### config.mk
export PLATFORM = ihp-sg13g2
export DESIGN_NAME = interleaver_flat
export DESIGN_NICKNAME = d
export VERILOG_FILES = /design/src/rtl/interleaver_if.sv /design/src/rtl/interleaver.sv /design/src/flat_wrapper.sv
export SDC_FILE = /design/constraint.sdc
export NUM_CORES = 1
export LEC_CHECK = 0
export BUFFER_PORTS_ARGS = -buffer_cell sg13g2_buf_1
export CAP_MARGIN = 10
export CORE_ASPECT_RATIO = 2
export CORE_MARGIN = 20
export CORE_UTILIZATION = 35
export DETAILED_ROUTE_END_ITERATION = 8
export SYNTH_ARGS = -nofsm -noshare
export SYNTH_HDL_FRONTEND = slang
export SYNTH_SLANG_ARGS = --single-unit
### constraint.sdc
create_clock -name clk -period 1.84 [get_ports clk]
set_input_delay 0.184 -clock clk [delete_from_list [all_inputs] [get_ports clk]]
set_output_delay 0.184 -clock clk [all_outputs]
set_load 0.02 [all_outputs]
### src/rtl/interleaver_if.sv
// rtl/interleaver_if.sv - codeword input and serial bit output handshake bundle
// The DUT takes the slave view and the producer/consumer the master view.
interface interleaver_if #(
  parameter int n = 7
);
  logic         s_valid;
  logic         s_ready;
  logic [n-1:0] s_data;
  logic         m_valid;
  logic         m_ready;
  logic         m_data;
  logic         m_first;
  logic         m_last;

  modport master (
    output s_valid, s_data, m_ready,
    input  s_ready, m_valid, m_data, m_first, m_last
  );

  modport slave (
    input  s_valid, s_data, m_ready,
    output s_ready, m_valid, m_data, m_first, m_last
  );
endinterface

### src/rtl/interleaver.sv
// rtl/interleaver.sv - two-bank transmit block interleaver with column-order serial output
// Serial bit symbol_num*b + s carries codeword s, bit b.
module interleaver #(
  parameter int n          = 7,
  parameter int symbol_num = 4,
  parameter int CNT_W      = 16
) (
  input  logic             clk,
  input  logic             rst,
  interleaver_if.slave     bus,
  output logic [CNT_W-1:0] frame_cnt
);
  localparam int SW = (symbol_num > 1) ? $clog2(symbol_num) : 1;
  localparam int BW = (n > 1) ? $clog2(n) : 1;
  localparam logic [SW-1:0] S_LAST = SW'(symbol_num - 1);
  localparam logic [BW-1:0] B_LAST = BW'(n - 1);

  logic [n-1:0]  mem [2][symbol_num];
  logic [1:0]    full;
  logic          wr_bank;
  logic          rd_bank;
  logic [SW-1:0] wr_cnt;
  logic [SW-1:0] s_cnt;
  logic [BW-1:0] b_cnt;
  logic          wr_en;
  logic          rd_en;
  logic          s_wrap;
  logic          frame_end;

  // All outputs decode registered state only, so no input-to-output path exists.
  assign s_wrap      = (s_cnt == S_LAST);
  assign frame_end   = s_wrap & (b_cnt == B_LAST);
  assign bus.s_ready = ~full[wr_bank];
  assign bus.m_valid = full[rd_bank];
  assign bus.m_data  = full[rd_bank] & mem[rd_bank][s_cnt][b_cnt];
  assign bus.m_first = full[rd_bank] & (s_cnt == '0) & (b_cnt == '0);
  assign bus.m_last  = full[rd_bank] & frame_end;
  assign wr_en       = bus.s_valid & ~full[wr_bank];
  assign rd_en       = full[rd_bank] & bus.m_ready;

  always_ff @(posedge clk) begin
    if (wr_en) begin
      mem[wr_bank][wr_cnt] <= bus.s_data;
    end
  end

  // Write and free never target the same bank, so both full-flag updates land.
  always_ff @(posedge clk) begin
    if (rst) begin
      full      <= '0;
      wr_bank   <= 1'b0;
      rd_bank   <= 1'b0;
      wr_cnt    <= '0;
      s_cnt     <= '0;
      b_cnt     <= '0;
      frame_cnt <= '0;
    end else begin
      if (wr_en) begin
        if (wr_cnt == S_LAST) begin
          full[wr_bank] <= 1'b1;
          wr_bank       <= ~wr_bank;
          wr_cnt        <= '0;
        end else begin
          wr_cnt <= wr_cnt + 1'b1;
        end
      end
      if (rd_en) begin
        if (frame_end) begin
          full[rd_bank] <= 1'b0;
          rd_bank       <= ~rd_bank;
          s_cnt         <= '0;
          b_cnt         <= '0;
          frame_cnt     <= frame_cnt + 1'b1;
        end else if (s_wrap) begin
          s_cnt <= '0;
          b_cnt <= b_cnt + 1'b1;
        end else begin
          s_cnt <= s_cnt + 1'b1;
        end
      end
    end
  end
endmodule

### src/flat_wrapper.sv
// flat-port wrapper written by rule: the top's interface ports become plain ports
module interleaver_flat 
#(
  parameter int n          = 7,
  parameter int symbol_num = 4,
  parameter int CNT_W      = 16
)
  (clk, rst, frame_cnt, bus_s_valid, bus_s_data, bus_m_ready, bus_s_ready, bus_m_valid, bus_m_data, bus_m_first, bus_m_last);
  interleaver_if #(.n(n)) bus_i ();
  input  logic clk;
  input  logic rst;
  output logic [CNT_W-1:0] frame_cnt;
  input wire logic [$bits(bus_i.s_valid)-1:0] bus_s_valid;
  input wire logic [$bits(bus_i.s_data)-1:0] bus_s_data;
  input wire logic [$bits(bus_i.m_ready)-1:0] bus_m_ready;
  output wire logic [$bits(bus_i.s_ready)-1:0] bus_s_ready;
  output wire logic [$bits(bus_i.m_valid)-1:0] bus_m_valid;
  output wire logic [$bits(bus_i.m_data)-1:0] bus_m_data;
  output wire logic [$bits(bus_i.m_first)-1:0] bus_m_first;
  output wire logic [$bits(bus_i.m_last)-1:0] bus_m_last;
  assign bus_i.s_valid = bus_s_valid;
  assign bus_i.s_data = bus_s_data;
  assign bus_i.m_ready = bus_m_ready;
  assign bus_s_ready = bus_i.s_ready;
  assign bus_m_valid = bus_i.m_valid;
  assign bus_m_data = bus_i.m_data;
  assign bus_m_first = bus_i.m_first;
  assign bus_m_last = bus_i.m_last;
  interleaver #(.n(n), .symbol_num(symbol_num), .CNT_W(CNT_W)) u_core (.clk(clk), .rst(rst), .bus(bus_i), .frame_cnt(frame_cnt));
endmodule
### ihp-sg13g2_excerpts/config.mk
# Some lines of ihp-sg13g2/config.mk
# A value set with ?= is a default, which the design's own settings replace.
export DONT_USE_CELLS += \
sg13g2_lgcp_1 \
sg13g2_sighold \
sg13g2_slgcp_1 \
sg13g2_dfrbp_2
export IO_PLACER_V ?= Metal2
export IO_PLACER_H ?= Metal3
export CORE_MARGIN ?= 17.5
export PLACE_DENSITY ?= 0.65
export MIN_ROUTING_LAYER    ?= Metal2
export MAX_ROUTING_LAYER    ?= Metal5
### ihp-sg13g2_excerpts/tech.lef
# Some lines of ihp-sg13g2/lef/sg13g2_tech.lef
LAYER Metal1
  TYPE ROUTING ;
  DIRECTION HORIZONTAL ;
  PITCH 0.42 ;
  WIDTH 0.16 ;
END Metal1
LAYER Metal2
  TYPE ROUTING ;
  DIRECTION VERTICAL ;
  PITCH 0.48 ;
  WIDTH 0.20 ;
END Metal2
LAYER Metal3
  TYPE ROUTING ;
  DIRECTION HORIZONTAL ;
  PITCH 0.42 ;
  WIDTH 0.20 ;
END Metal3
LAYER Metal4
  TYPE ROUTING ;
  DIRECTION VERTICAL ;
  PITCH 0.48 ;
  WIDTH 0.20 ;
END Metal4
LAYER Metal5
  TYPE ROUTING ;
  DIRECTION HORIZONTAL ;
  PITCH 0.42 ;
  WIDTH 0.20 ;
END Metal5
# Some lines of ihp-sg13g2/lef/sg13g2_stdcell.lef
SITE CoreSite
  CLASS CORE ;
  SIZE 0.48 BY 3.78 ;
END CoreSite
### ihp-sg13g2_excerpts/setRC.tcl
# Some lines of ihp-sg13g2/setRC.tcl
# kohm/um and pF/um, for estimates until the routed wires are extracted.
set_layer_rc -layer Metal2 -resistance 2.53519E-03 -capacitance 1.69121E-04
set_layer_rc -layer Metal3 -resistance 1.54329E-03 -capacitance 1.82832E-04
set_layer_rc -layer Metal4 -resistance 6.31424E-04 -capacitance 1.66454E-04
set_layer_rc -layer Metal5 -resistance 6.84051E-04 -capacitance 8.57431E-05
set_wire_rc -signal -resistance 2.07259E-03 -capacitance 1.73072E-04
set_wire_rc -clock -resistance 2.48603E-03 -capacitance 1.44812E-04
### ihp-sg13g2_excerpts/cells.lib
/* Parts of the Liberty data used for synthesis and timing (excerpt, values as in the source).
   Cells: for some kinds of gate, the type with the most total area after synthesis of the first
   run. Some cells of the worst setup path after synthesis of the first run are included. Delay
   tables are given for some arcs of that path. Where several tables fit an arc's edges, the slowest
   sets its delay; tables that set no delay on this path are left out. Everything else is left out.
   */
/* ihp-sg13g2/lib/sg13g2_stdcell_typ_1p20V_25C.lib */
library (sg13g2_stdcell_typ_1p20V_25C) {
  delay_model : table_lookup;
  capacitive_load_unit (1,pf);
  leakage_power_unit : "1pW";
  time_unit : "1ns";
  voltage_unit : "1V";
  nom_temperature : 25;
  nom_voltage : 1.2;
  operating_conditions (sg13g2_stdcell_typ_1p20V_25C) {
    process : 1;
    temperature : 25;
    voltage : 1.2;
  }
  lu_table_template (TIMING_DELAY_7x7ds1) {
    variable_1 : input_net_transition;
    variable_2 : total_output_net_capacitance;
  }
  cell (sg13g2_a221oi_1) {
    area : 14.5152;
    pin (Y) {
      direction : "output";
      function : "!((A1*A2)+(B1*B2)+C1)";
      timing () {
        related_pin : "C1";
        timing_sense : negative_unate;
        timing_type : combinational;
        when : "(!A1 * !A2 * B1 * !B2)";
        cell_fall (TIMING_DELAY_7x7ds1) {
          index_1 ("0.0186, 0.0966, 0.174, 0.3294, 0.6408, 1.263, 2.5074");
          index_2 ("0.001, 0.0234, 0.039, 0.0648, 0.108, 0.18, 0.3");
          values ( \
            "0.0251661, 0.0766591, 0.111326, 0.168722, 0.264718, 0.424709, 0.691215", \
            "0.0502462, 0.123242, 0.160686, 0.219104, 0.315089, 0.474931, 0.74202", \
            "0.0637931, 0.158347, 0.202122, 0.265656, 0.364101, 0.52419, 0.790467", \
            "0.0815354, 0.211204, 0.267073, 0.344023, 0.454387, 0.620766, 0.887927", \
            "0.104704, 0.288325, 0.364567, 0.465874, 0.603414, 0.796157, 1.0811", \
            "0.132301, 0.394867, 0.504128, 0.643297, 0.830224, 1.07615, 1.41609", \
            "0.161733, 0.529665, 0.689672, 0.893531, 1.15271, 1.49212, 1.93593" \
          );
        }
      }
    }
    pin (A1) {
      direction : "input";
      capacitance : 0.00296655;
      rise_capacitance : 0.00294125;
      fall_capacitance : 0.00299185;
    }
    pin (A2) {
      direction : "input";
      capacitance : 0.00300247;
      rise_capacitance : 0.00305076;
      fall_capacitance : 0.00295419;
    }
    pin (B1) {
      direction : "input";
      capacitance : 0.00292453;
      rise_capacitance : 0.00291621;
      fall_capacitance : 0.00293285;
    }
    pin (B2) {
      direction : "input";
      capacitance : 0.00302059;
      rise_capacitance : 0.00308525;
      fall_capacitance : 0.00295594;
    }
    pin (C1) {
      direction : "input";
      capacitance : 0.0028559;
      rise_capacitance : 0.00293337;
      fall_capacitance : 0.00277843;
    }
  }
  cell (sg13g2_dfrbpq_1) {
    area : 48.9888;
    cell_leakage_power : 510.516;
    pin (Q) {
      direction : "output";
      function : "IQ";
      timing () {
        related_pin : "CLK";
        timing_sense : non_unate;
        timing_type : rising_edge;
        cell_rise (TIMING_DELAY_7x7ds1) {
          index_1 ("0.0186, 0.0966, 0.174, 0.3294, 0.6408, 1.263, 2.5074");
          index_2 ("0.001, 0.0234, 0.039, 0.0648, 0.108, 0.18, 0.3");
          values ( \
            "0.156312, 0.221556, 0.264872, 0.336742, 0.456284, 0.655461, 0.98727", \
            "0.193883, 0.259702, 0.303134, 0.374646, 0.494267, 0.693571, 1.02603", \
            "0.219552, 0.28525, 0.328671, 0.400172, 0.519756, 0.718981, 1.05283", \
            "0.258003, 0.323679, 0.367198, 0.438686, 0.558207, 0.75734, 1.0894", \
            "0.313349, 0.378983, 0.422406, 0.494019, 0.613563, 0.812697, 1.14462", \
            "0.389671, 0.455303, 0.498808, 0.570266, 0.689911, 0.889149, 1.22102", \
            "0.492522, 0.55849, 0.601935, 0.673454, 0.793027, 0.992345, 1.32417" \
          );
        }
      }
    }
    pin (CLK) {
      direction : "input";
      capacitance : 0.00276968;
      rise_capacitance : 0.00296935;
      fall_capacitance : 0.00253673;
    }
    pin (D) {
      direction : "input";
      capacitance : 0.00141962;
      rise_capacitance : 0.00140953;
      fall_capacitance : 0.00142972;
    }
    pin (RESET_B) {
      direction : "input";
      capacitance : 0.00508666;
      rise_capacitance : 0.00509659;
      fall_capacitance : 0.00507838;
    }
    ff (IQ,IQN) {
      clear : "RESET_B'";
      clocked_on : "CLK";
      next_state : "D";
    }
  }
  cell (sg13g2_mux2_1) {
    area : 18.144;
    cell_leakage_power : 246.339;
    pin (X) {
      direction : "output";
      function : "(!S*A0)+(S*A1)";
    }
    pin (A0) {
      direction : "input";
      capacitance : 0.00278055;
      rise_capacitance : 0.00282301;
      fall_capacitance : 0.00273808;
    }
    pin (A1) {
      direction : "input";
      capacitance : 0.00288461;
      rise_capacitance : 0.0029269;
      fall_capacitance : 0.00284232;
    }
    pin (S) {
      direction : "input";
      capacitance : 0.00505031;
      rise_capacitance : 0.00509659;
      fall_capacitance : 0.00500403;
    }
  }
  cell (sg13g2_nor2_1) {
    area : 7.2576;
    cell_leakage_power : 82.9235;
    pin (Y) {
      direction : "output";
      function : "!(A+B)";
    }
    pin (A) {
      direction : "input";
      capacitance : 0.00304068;
      rise_capacitance : 0.00301218;
      fall_capacitance : 0.00306918;
    }
    pin (B) {
      direction : "input";
      capacitance : 0.00291906;
      rise_capacitance : 0.00299277;
      fall_capacitance : 0.00284534;
    }
  }
  cell (sg13g2_nor2b_1) {
    area : 9.072;
    pin (Y) {
      direction : "output";
      function : "!(A+!B_N)";
      timing () {
        related_pin : "B_N";
        timing_sense : positive_unate;
        timing_type : combinational;
        cell_rise (TIMING_DELAY_7x7ds1) {
          index_1 ("0.0186, 0.0966, 0.174, 0.3294, 0.6408, 1.263, 2.5074");
          index_2 ("0.001, 0.0234, 0.039, 0.0648, 0.108, 0.18, 0.3");
          values ( \
            "0.0718906, 0.203199, 0.292994, 0.441362, 0.689935, 1.10338, 1.79305", \
            "0.105429, 0.236985, 0.327056, 0.475574, 0.724119, 1.13847, 1.82787", \
            "0.126989, 0.258726, 0.348764, 0.49739, 0.746092, 1.15988, 1.85035", \
            "0.15766, 0.290193, 0.380441, 0.529099, 0.777586, 1.19165, 1.88131", \
            "0.199678, 0.335331, 0.425212, 0.574097, 0.822785, 1.23694, 1.92687", \
            "0.257633, 0.399417, 0.489182, 0.638048, 0.887326, 1.3009, 1.99071", \
            "0.33249, 0.488753, 0.578974, 0.728364, 0.977157, 1.39116, 2.08124" \
          );
        }
      }
    }
    pin (A) {
      direction : "input";
      capacitance : 0.00292348;
      rise_capacitance : 0.00299738;
      fall_capacitance : 0.00284958;
    }
    pin (B_N) {
      direction : "input";
      capacitance : 0.00226593;
      rise_capacitance : 0.00229613;
      fall_capacitance : 0.00223574;
    }
  }
  cell (sg13g2_xor2_1) {
    area : 14.5152;
    cell_leakage_power : 184.817;
    pin (X) {
      direction : "output";
      function : "(A^B)";
    }
    pin (A) {
      direction : "input";
      capacitance : 0.00574527;
      rise_capacitance : 0.00581365;
      fall_capacitance : 0.00567688;
    }
    pin (B) {
      direction : "input";
      capacitance : 0.00513561;
      rise_capacitance : 0.00521677;
      fall_capacitance : 0.00505445;
    }
  }
}
* Word level (Yosys, flattened, before mapping) *
Memory sizes are Yosys's and may differ from the RTL's. A register that Yosys moved wholly into a read port is not among the register bits.
Cells that the tools add are included.

word-level totals
  bits in writable memories = 56
  memories = 1
  word-level logic and storage cells = 76
  register bits = 27
  bits of input ports = 11

memory list
  name        words  width  read ports  clocked after Yosys merged registers in  wr ports  RTL line           source
  u_core.mem  2      28     1           1                                        1         interleaver.sv:18  logic [n-1:0] mem [2][symbol_num];

operators by class
  reduce and logical (&&, ||, !) cells = 9
  mux-type cells = 29
  add/sub/neg operators = 4
  order comparisons = 8
  equal/unequal tests = 3
  bitwise logic cells = 15

operators with widths
  kind                     number
  $mux W28                 1
  $mux W7                  3
  $add A16 B1 Y16 const B  1
  $mux W2                  8
  $bmux W7 S2              1
  $demux W7 S2             1
  $mux W1                  10
  $and A1 B1 Y1            7
  $ge A3 B3 Y1 const B     2
  $mux W3                  2
  $not A2 Y3               2
  $reduce_and A2 Y1        3
  $add A2 B1 Y2 const B    2
  $eq A2 B2 Y1 const B     2
  $lt A1 B2 Y1 const B     2
  $lt A3 B4 Y1 const B     1
  $add A3 B1 Y3 const B    1
  $bmux W1 S3              1
  $eq A3 B3 Y1 const B     1
  $logic_and A1 B1 Y1      3
  $logic_not A3 Y1         1
  $lt A3 B1 Y1 const B     1
  $not A1 Y1               3
  $and A2 B2 Y2            1
  other kinds (6)          8

* Longest topological paths before layout *
Gate-level depths: netlist of the first run.

  word-level depth = 11
  depth in mapped cells = 7

* Worst setup path after synthesis of the first run *
OpenSTA, ideal clock, no wires.

  path kind = reg2out
  start point = reg u_core.s_cnt[0]
  end point = out bus_m_data
  stages on the path, launching flop included = 8
  arrival = 1.204 ns
  path slack = 0.452 ns
  path buffers = 1
  cells stage by stage = dfrbpq_1 -> buf_1 -> mux4_1 -> nor2b_1 -> a21oi_1 -> o21ai_1 -> a221oi_1 -> nor3_1

between the ends
  longest elaborated chain between the ends = 7

RTL lines
  element                                      RTL line            source
  from (decl)                                  interleaver.sv:23   logic [SW-1:0] s_cnt;
  from (signal assigned)                       interleaver.sv:78   s_cnt <= s_cnt + 1'b1;
  $not A2 Y3 (not written as such)             interleaver.sv:35   assign bus.m_data = full[rd_bank] & mem[rd_bank][s_cnt][b_cnt];
  $bmux W7 S2                                  interleaver.sv:35
  $mux W7 (not written as such) (2 in series)  interleaver.sv:35
  $bmux W1 S3                                  interleaver.sv:35
  $mux W1 (not written as such)                interleaver.sv:35
  $and A1 B1 Y1                                interleaver.sv:35
  to (decl)                                    flat_wrapper.sv:18  output wire logic [$bits(bus_i.m_data)-1:0] bus_m_data;

No other way between the ends. The select of a mux whose other input is x is not followed.

* Worst setup path after layout of the first run *
Same ends and word-level chain as after synthesis.

* Cells and area after synthesis of the first run, for the excerpt's cell types *
cells by type
  library cell      number  area of all instances (sq um)
  dfrbpq_1          84      4115.1
  mux2_1            69      1251.9
  nor2_1            27      196.0
  xor2_1            13      188.7
  nor2b_1           5       45.4
  a221oi_1          3       43.5
  other types (28)  112     1446.0
  all cells         313     7286.6

* Worst setup path after synthesis of the first run, arc by arc *
OpenSTA, ideal clock, no wires.

launch
  path kind = reg2out
  launch clock arrival = 0.0000 ns

arcs
  library cell  timing arc  edges         input slew (ns)  fanout  load (pF)  cell delay (ns)  arrival at the output (ns)
  dfrbpq_1      CLK -> Q    rise -> rise  0.0000           3       0.0112     0.1771           0.1771
  buf_1         A -> X      rise -> rise  0.0565           10      0.0711     0.2647           0.4418
  mux4_1        S0 -> X     rise -> rise  0.2961           1       0.0023     0.2266           0.6684
  nor2b_1       B_N -> Y    rise -> rise  0.0388           1       0.0030     0.0920           0.7604
  a21oi_1       B1 -> Y     rise -> fall  0.0620           1       0.0032     0.0407           0.8011
  o21ai_1       A2 -> Y     fall -> rise  0.0634           1       0.0029     0.0893           0.8904
  a221oi_1      C1 -> Y     rise -> fall  0.0722           1       0.0030     0.0484           0.9389
  nor3_1        A -> Y      fall -> rise  0.0753           1       0.0200     0.2651           1.2040

at the end point
  arrival = 1.2040 ns
  data required time = 1.6560 ns
  path slack = 0.4520 ns

==> results of run 1 <==
==> stage by stage <==
step / hold slack, ps / worst slack (ps)
after floorplan: 299 / 452
final: 129 / 128
after detailed placement: 309 / 258
after CTS: 117 / 2.13
after global placement: 309 / 290
after global routing: 124 / 9.59
==> cell families after synthesis <==
| group | count (synthesis) | synth area share [%] |
|---|---|---|
| xor gates and xnor gates | 21 | 4.18 |
| AOI/OAI and AO/OA | 17 | 2.41 |
| other | 1 | 0.0996 |
| muxes | 80 | 22.9 |
| DFF | 84 | 56.5 |
| buffers and inverters | 19 | 2.19 |
| and+or+nand+nor | 91 | 11.7 |
==> path summary, 6_finish.rpt <==
check                         start                  end  slack, ps  cells past startpoint
setup / recovery    u_core.s_cnt[0]           bus_m_data        130                      8
hold / removal                  rst     u_core.wr_cnt[1]        130                      2
setup reg to reg    u_core.s_cnt[0]  u_core.frame_cnt[5]        340                      7
hold reg to reg   u_core.mem[1][24]    u_core.mem[1][24]        320                      1
==> critical path: stages, from the launching register on <==
cell and delay [ps]:
dfrbpq_1 240, buf_4 180, mux2_1 180, mux4_1 200, nand2_1 60, nand4_1 140, nand3_1 80, nor3_1 50
buf_1 120
==> power breakdown <==
group / total (mW) / switching (mW) / internal [mW]
Sequential: 2.91 / 0.0893 / 2.82
Clock: 1.90 / 0.585 / 1.32
Combinational: 0.344 / 0.127 / 0.218
Total: 5.16 / 0.801 / 4.35
==> state kept, by name, indices dropped and copies added (netlist names), named ones only <==
name	count
u_core.mem	56
u_core.rd_bank	1
u_core.wr_cnt	2
u_core.b_cnt	3
u_core.s_cnt	2
u_core.wr_bank	1
u_core.frame_cnt	16
u_core.full	2
==> layer usage <==
layer | track usage, % | vias up | share of wire (%)
Metal3 | 6.75 | 52 | 37
Metal2 | 14.9 | 1220 | 62
Metal5 | 0 | - | 0.19
Metal1 | - | 1411 | -
Metal4 | 0 | 5 | 1.3
==> cell usage after synthesis, drive strengths merged, types with 7 or more instances <==
cell	n	area [um2]
buf	13	127
dfrbpq	84	4120
mux2	69	1250
mux4	11	419
nand2	16	116
nand3	10	90.7
nor2	28	207
nor3	7	85.3
xnor2	8	116
xor2	13	189
==> area by class of cell <==
type	instances	area (um2)
inverters	6	34.5
fillers	1222	11400
tie cells	84	610
flip-flops and latches	84	4120
multi-input cells	209	3020
repair buffers	53	410
clock buffers	17	749
clock inverters	12	65.3
==> repair_timing <==
action,4_1_cts,5_1_grt
cloned,0,0
resized for setup,1,9
endpoints found under the setup margin,1,1
pin swaps,0,0
==> impl_results.md, run 1 <==
* Utilization after layout at 44.2%
* Routed WL at 12.4 mm
* CTS tree: done
* # rows at 53
* Synth Cell Area at 0.00729 mm2
* Pwr dens at 573 mW/mm2
* Max-Cap Viols at 0
* Share of cells above drive strength 1 at 7.74%
* Hold violation count in the final report at 0
* Non-filler cells, final at approximately 470
* Worst VDD drop at between 15 and 20 mV
* H-Tree Depth at 4
* Die width at 142 um
* Die height at roughly 240 um
* Later-pin clock latency in the skew report at 300 ps
* Mean Syn Cell Area at 23.3 um2
* Setup TNS at 0 ps
* Final antenna-violating net count at 0
* Critical Path AT at about 1500 ps
* Most frequent cells in the layout: 84 x tiehi, 83 x dfrbpq_1, 69 x mux2_1
* Req. time, crit path at 1660 ps
* Synth cell types at 34
* IO Pins at 32
* Clk buf depth at 2
* Max Clock Freq at 584 MHz
* Vias in the first global route at 2,777
* RSZ-0062 raised after global routing: no
* Post-Place Cells at 436
* DRT iter0 DRCs at between 100 and 150
* Total iterations of the first detailed-routing run at 4
* Initial Util at 35.7%
* Run status: finished with violations
* Final period util at 93.0%
* Max-fanout violation count at 1
* Ys Warns at 1
* Clock Skew at 9.12 ps
* Yosys reg bits at between 80 and 90
* Port Buf Inserts at 31
* Postcts setup bufs at 0
* Slew @ Worst Pin at 351 ps
* Final setup violation count at 0
* Grt total ovfl at 0
* NumNets Final at 466
* Top FF cell, synth: dfrbpq_1
* Leak Pwr at 756 nW
* Metal3 WL at ~4.6 mm
* Core area at 0.0204 mm2
* CP Capture Type: primary output
* Tap Count at 0
* Total design power at 5.16 mW
* Post-synthesis cell count at 313
* Antenna violations before repair at 0
* TritonCTS Buffers at 17
* Slew Viols, Final at 0
* DR WL/cell at 26.7 um
* GPL Wtd Cong at between 0.4 and 0.5
* Vias at 2,688
* Clock sink total at 84
* Clk pin slew, worst setup/hold paths at 30 ps
* Die area at 0.0347 mm2
* Sequential-to-total area share from yosys stat at 56.5%
* GRT Total Usage at under 10%
* Final min period at 1710 ps
* Via density at slightly below 6
* Wl on Metal2 at 7.64 mm
* Pin count of the biggest net entering global routing at 17
* Final HPWL DP at 9.61 mm
* Crit start category: register
* Hold_buf cts at 0
* Area of placed instances at 0.00815 mm2
* Hold crit path type: in2reg
* Slew HR at 86.0%
* CP max FO at 8
* Area Growth Syn to Fin at 23.5%
* Root buf cell: buf_8
* CP Class: reg2out
* First-pass GRT wire length at 19.0 mm
* # diodes at 0
* Commonest non-fill, non-tap cell in the layout: tiehi
* Metal4 Wirelength at roughly 170 um
* Violated checks: fanout limit
* DRC at 0
* Fin area at about 0.009 mm2
No activity file was read; power rests on OpenSTA's default activity.
==> inputs of run 2 (changes only) <==
==> constraint.sdc (replaced) <==
create_clock -name clk -period 1.84 [get_ports clk]
set_input_delay 0.276 -clock clk [delete_from_list [all_inputs] [get_ports clk]]
set_output_delay 0.276 -clock clk [all_outputs]
set_load 0.02 [all_outputs]
==> run 2 against run 1 <==
- clock power is essentially flat
- cell count grew 1.9%
- count of clock-buffer cells in the layout unchanged
- worst hold slack improved by 70 ps
- wire length up 0.52%
- power up 0.29%
- first-iteration DRC count up 5.3%
- the flow still finishes with violations (fanout limit)
- utilization up 0.51 points
- sequential share of layout area is 0.52 points lower
- combinational power hardly changed
==> impl_results.md, run 2 (synthesis gave the netlist of run 1 again) <==
* Fillers at 1,210 (-0.98%)
* Crit start category: register
* Slew @ Worst Pin at 331 ps (-20.1 ps)
* Max-fanout violation count at 1 (unchanged)
* Area Growth Syn to Fin at 25.0%
* Critical Path AT at 1450 ps (-80 ps)
* Hold_ws at 199 ps (+70.1 ps)
* Crit-path slowest cell: dfrbpq_2
* Hold_buf cts at 0 (unchanged)
* # rows at 53 (unchanged)
* Clk buf depth at 2 (unchanged)
* Via density at 5.58 (-3.5%)
* Hold crit path type: in2reg
* Worst VDD drop at 4.46 mV (-73%)
* Final min period at 1720 ps (+9.13 ps)
* Initial Util at 35.7% (unchanged)
* Utilization after layout at 44.7% (+0.51 points)
* Largest Register: u_core.mem
* Metal3 track demand over resource at 7.04% (+0.29 points)
* Req. time, crit path at 1560 ps (-100 ps)
* Setup TNS at 0 ps (unchanged)
* Port Buf Inserts at 31 (unchanged)
* Share of cells above drive strength 1 at 7.59% (-0.15 points)
* Grt peak-use layer: Metal2
* Root buf cell: buf_8
* TritonCTS Buffers at 17 (unchanged)
* Worst setup path startpoint: u_core.s_cnt[0]
* CP top delay family: buffers and inverters
* Final HPWL DP at 9.59 mm (-0.20%)
* Core area at 0.0204 mm2 (unchanged)
* Non-filler cells, final at 474 (+1.9%)
* Die height at 244 um (unchanged)
* RSZ-0062 raised after global routing: no
* Most frequent cells in the layout: 84 x tiehi, 83 x dfrbpq_1, 69 x mux2_1
* Hold Startpoint: rst
* Grt total ovfl at 0 (unchanged)
* CP bufs+invs at 3 (+1)
* Max-Cap Viols at 0 (unchanged)
* Total iterations of the first detailed-routing run at 4 (unchanged)
* Clock Skew at 5.58 ps (-3.54 ps)
* Global routing usage on Metal4 at 0.148% (+0.15 points)
* CTS tree: done
* Wl on Metal2 at 7.42 mm (-2.9%)
* Worst R2R Start: u_core.full[0]
* # diodes at 0 (unchanged)
* H-Tree Depth at 4 (unchanged)
* Violated checks: fanout limit
* Tap Count at 0 (unchanged)
* Final antenna-violating net count at 0 (unchanged)
* DRT iter0 DRCs at 119 (+5.3%)
* Metal4 Wirelength at 297 um (+78%)
* Regs by FF count: u_core.mem (56), u_core.frame_cnt (16), u_core.b_cnt (3)
* Die width at 142 um (unchanged)
* DR WL/cell at 26.3 um (-1.4%)
* Slew Viols, Final at 0 (unchanged)
* NumNets Final at 475 (+1.9%)
* Critical Path, Cell by Cell: buf_8 > buf_1 > mux4_1 > a21oi_1 > nand4_1 > nand3_1 > nor3_2 > buf_2
* Max reg flops at 56 (unchanged)
* Vias in the first global route at 2,781 (+0.14%)
* Die area at 0.0347 mm2 (unchanged)
* Vias at 2,645 (-1.6%)
* Total design power at 5.17 mW (+0.29%)
* Leak Pwr at 756 nW (about the same)
* Metal3 WL at 4.75 mm (+4.1%)
* Later-pin clock latency in the skew report at 290 ps (about the same)
* Hold violation count in the final report at 0 (unchanged)
* Post-Place Cells at 438 (+0.46%)
* Max incr delay on CP at 230 ps (about the same)
* Metal2 Resource Use GR at 14.9% (-0.081 points)
* Clk pin slew, worst setup/hold paths at 30 ps (about the same)
* Routed WL at 12.5 mm (+0.52%)
* Slew HR at 86.8% (+0.80 points)
* IO Pins at 32 (unchanged)
* Pin count of the biggest net entering global routing at 17 (unchanged)
* DRC at 0 (unchanged)
* Final setup violation count at 0 (unchanged)
* CP max FO at 8 (unchanged)
* Run status: finished with violations
* Commonest non-fill, non-tap cell in the layout: tiehi
* Pwr dens at 568 mW/mm2 (-0.85%)
* Final period util at 93.5% (+0.50 points)
* Antenna violations before repair at 0 (unchanged)
* Clock sink total at 84 (unchanged)
* CP Class: reg2out
* GRT Total Usage at 5.28% (+0.097 points)
* GPL Wtd Cong at 0.501 (+0.87%)
* CP Capture Type: primary output
* First-pass GRT wire length at 19.4 mm (+2.0%)
* Max Clock Freq at 581 MHz (-0.53%)
[run 2: layer usage]
layer   share of wire [%]  up-vias
Metal5                  0        -
Metal4                2.4        0
Metal1                  -     1428
Metal3                 38       43
Metal2                 60     1174
[run 2: final timing paths]
path	end	slack (ps)	cells past startpoint
worst max-delay path	bus_m_data	120	8
worst max register to register	u_core.frame_cnt[11]	330	6
worst min register to register	u_core.mem[1][24]	320	1
worst min-delay path	u_core.wr_bank	200	2
[run 2: power by group]
group	internal, mW	switching [mW]	total, mW
Clock	1.32	0.594	1.91
Sequential	2.82	0.0966	2.91
Combinational	0.219	0.124	0.343
[run 2: area by class of cell]
cell class                 instances  area (um2)  share of cell area [%]
sequential                        84        4120                    45.2
multi-input combinational        209        3020                    33.2
clock buffer                      17         749                    8.23
tie                               84         610                    6.70
clock inverter                    12        65.3                   0.717
timing repair buffer              62         506                    5.56
inverter                           6        34.5                   0.379
[run 2: what timing repair did]
item / 4_1_cts / 5_1_grt
setup buffers: 0 / 7
resized for setup: 3 / 8
endpoints found under the hold margin: 0 / 0
setup endpoints to repair: 1 / 1
pin swaps: 0 / 3
[run 2: worst reg2reg max path, delay by kind of cell (launching register included)]
family | cells | stage delay [ps]
flip-flops | 1 | 230
AND/OR/NAND/NOR | 4 | 800
XOR/XNOR | 1 | 130
multiplexers | 1 | 220
[run 2: metrics by stage]
step	setup WS, ps	instance area, um2
finish	119	9100
global route	14.9	9100
CTS	23.7	9010
detailed placement	201	8180
global placement	248	8180
floorplan	360	7890
==> inputs of run 3 (changes only) <==
- CORE_MARGIN: 20 -> 22
==> run 3 against run 2 <==
- the run still ends with fanout limit unresolved
- die area increased by 4.5%
- global-route usage decreased by 0.098 points
- critical endpoint unchanged
- via count down 0.38%
- count of clock-buffer cells in the layout unchanged
- sequential share of layout area rose by 0.38 points
==> impl_results.md, run 3 (synthesis gave the netlist of run 1 again) <==
* Run status: finished with violations
* Violated checks: fanout limit
* DRT iter0 DRCs at 84 (-29%)
* Worst setup margin at 129 ps (+9.96 ps)
* CP Capture Type: primary output
* Routed WL at 12.8 mm (+2.6%)
* Max incr delay on CP at 260 ps (+30 ps)
* CP Class: reg2out
* Max reg flops at 56 (unchanged)
* Via density at 5.63 (+0.90%)
* Pre-CTS WS at 288 ps (+87.0 ps)
* Final antenna-violating net count at 0 (unchanged)
* Clk network pwr share at 36.9% (about the same)
* Final setup violation count at 0 (unchanged)
* First-pass GRT wire length at 20.1 mm (+3.8%)
* Share of cells above drive strength 1 at 7.91% (+0.31 points)
* Leak Pwr at 759 nW (+0.44%)
* H-Tree Depth at 4 (unchanged)
* Area Growth Syn to Fin at 23.9%
* Reg power frac at 56.4% (about the same)
* Clock sink total at 84 (unchanged)
* Most frequent CP cell: buf_2
* DR WL/cell at 27.3 um (+3.9%)
* Hold crit path type: in2reg
* Initial Util at 35.7% (unchanged)
* Net Sw Power at 0.824 mW (+1.1%)
* Critical Path AT at 1440 ps (about the same)
* # diodes at 0 (unchanged)
* Pin count of the biggest net entering global routing at 17 (unchanged)
* Most frequent cells in the layout: 84 x tiehi, 83 x dfrbpq_1, 69 x mux2_1
* Die area at 0.0362 mm2 (+4.5%)
* CP bufs+invs at 2 (-1)
* Gate power share at 6.7% (about the same)
* Max-fanout violation count at 1 (unchanged)
* Later-pin clock latency in the skew report at 300 ps (about the same)
* IO Pins at 32 (unchanged)
* Max-Cap Viols at 0 (unchanged)
* Slew @ Worst Pin at 342 ps (+11.0 ps)
* GRT Total Usage at 5.18% (-0.098 points)
* Tap Count at 0 (unchanged)
* Req. time, crit path at 1560 ps (about the same)
* Clk buf depth at 2 (unchanged)
* Wl on Metal2 at 7.90 mm (+6.5%)
* Final period util at 93.0% (-0.54 points)
* Grt total ovfl at 0 (unchanged)
* Cell internal pwr at 4.35 mW (about the same)
* Vias in the first global route at 2,856 (+2.7%)
* Max Clock Freq at 584 MHz (+0.58%)
* Root buf cell: buf_8
* Commonest non-fill, non-tap cell in the layout: tiehi
* Setup TNS at 0 ps (unchanged)
* Clock Skew at 6.97 ps (+1.39 ps)
* Die width at 146 um (+2.8%)
* Largest Register: u_core.mem
* Pwr dens at 574 mW/mm2 (+1.0%)
* Die height at 248 um (+1.6%)
* Vias at 2,635 (-0.38%)
* Metal3 WL at 4.79 mm (+0.91%)
* Worst VDD drop at 9.14 mV (+100%)
* CP max FO at 8 (unchanged)
* Slew HR at 86.4% (-0.44 points)
* DRC at 0 (unchanged)
* Metal4 Wirelength at 91 um (-69%)
* Slew Viols, Final at 0 (unchanged)
* Antenna violations before repair at 0 (unchanged)
* RSZ-0062 raised after global routing: no
* CTS tree: done
* Total iterations of the first detailed-routing run at 4 (unchanged)
* Hold_ws at 194 ps (-5.09 ps)
* TritonCTS Buffers at 17 (unchanged)
* Core area at 0.0204 mm2 (unchanged)
* Crit start category: register
* Switching Share at 15.9% (+0.15 points)
* Port Buf Inserts at 31 (unchanged)
* GPL Wtd Cong at 0.503 (+0.58%)
* Hold violation count in the final report at 0 (unchanged)
* Crit-path slowest cell: mux4_1
* Final HPWL DP at 10.0 mm (+4.5%)
* # rows at 53 (unchanged)
* Clk pin slew, worst setup/hold paths at 30 ps (about the same)
* Regs by FF count: u_core.mem (56), u_core.frame_cnt (16), u_core.b_cnt (3)
* Final min period at 1710 ps (-9.96 ps)
* Critical Path, Cell by Cell: buf_2 > mux4_1 > nor2b_1 > a21oi_1 > o21ai_1 > a221oi_1 > nor3_1 > buf_2
* Postcts setup bufs at 0 (unchanged)
* NumNets Final at 469 (-1.3%)
* CP top delay family: buffers and inverters
## run 3: cell types whose count changed in the layout (fill, tap and decap cells not counted)
cell,delta
nor3_2,-1
buf_1,-8
buf_8,-2
nor3_1,+1
buf_2,+4
## run 3: metal layers
layer / share of wire, % / vias to the layer above / GRT usage, %
Metal1: - / 1413 / -
Metal5: 0 / - / 0
Metal4: 0.71 / 0 / 0
Metal3: 37 / 16 / 6.86
Metal2: 62 / 1206 / 14.8
## run 3: timing repair
item / CTS / global route
endpoints found under the hold margin: 0 / 0
hold buffers: 0 / 0
resized for setup: 2 / 5
endpoints found under the setup margin: 1 / 1
## run 3: cell type report
cell class,instances,area [um2]
inverter,6,34.5
clock buffer,17,749
fill,1191,11400
clock inverter,12,65.3
multi-input combinational,209,3020
sequential,84,4120
tie,84,610
timing repair buffer,56,437
## run 3: worst paths after layout
kind	slack, ps	start	cells past startpoint	to
max	130	u_core.s_cnt[0]	8	bus_m_data
min reg2reg	320	u_core.mem[1][2]	1	u_core.mem[1][2]
max reg2reg	290	u_core.s_cnt[0]	6	u_core.frame_cnt[11]
min	190	rst	2	u_core.frame_cnt[7]
## run 3: power groups by stage
stage               Sequential [mW]  Combinational (mW)  Clock (mW)
CTS                            2.93               0.346        1.95
finish                         2.92               0.345        1.91
global placement               2.95               0.334           0
detailed placement             2.95               0.341           0
floorplan                      2.89               0.279           0
global route                   2.95               0.379        2.01
## run 3: per-stage QoR
stage / std cells / utilization (%) / total power [mW] / instance area [um2]
floorplan: 396 / - / 3.17 / 7890
global placement: 439 / 40.2 / 3.28 / 8190
detailed placement: 439 / 40.2 / 3.29 / 8190
CTS: 468 / 44.2 / 5.22 / 9010
global route: 468 / 44.3 / 5.33 / 9030
finish: 468 / 44.3 / 5.18 / 9030
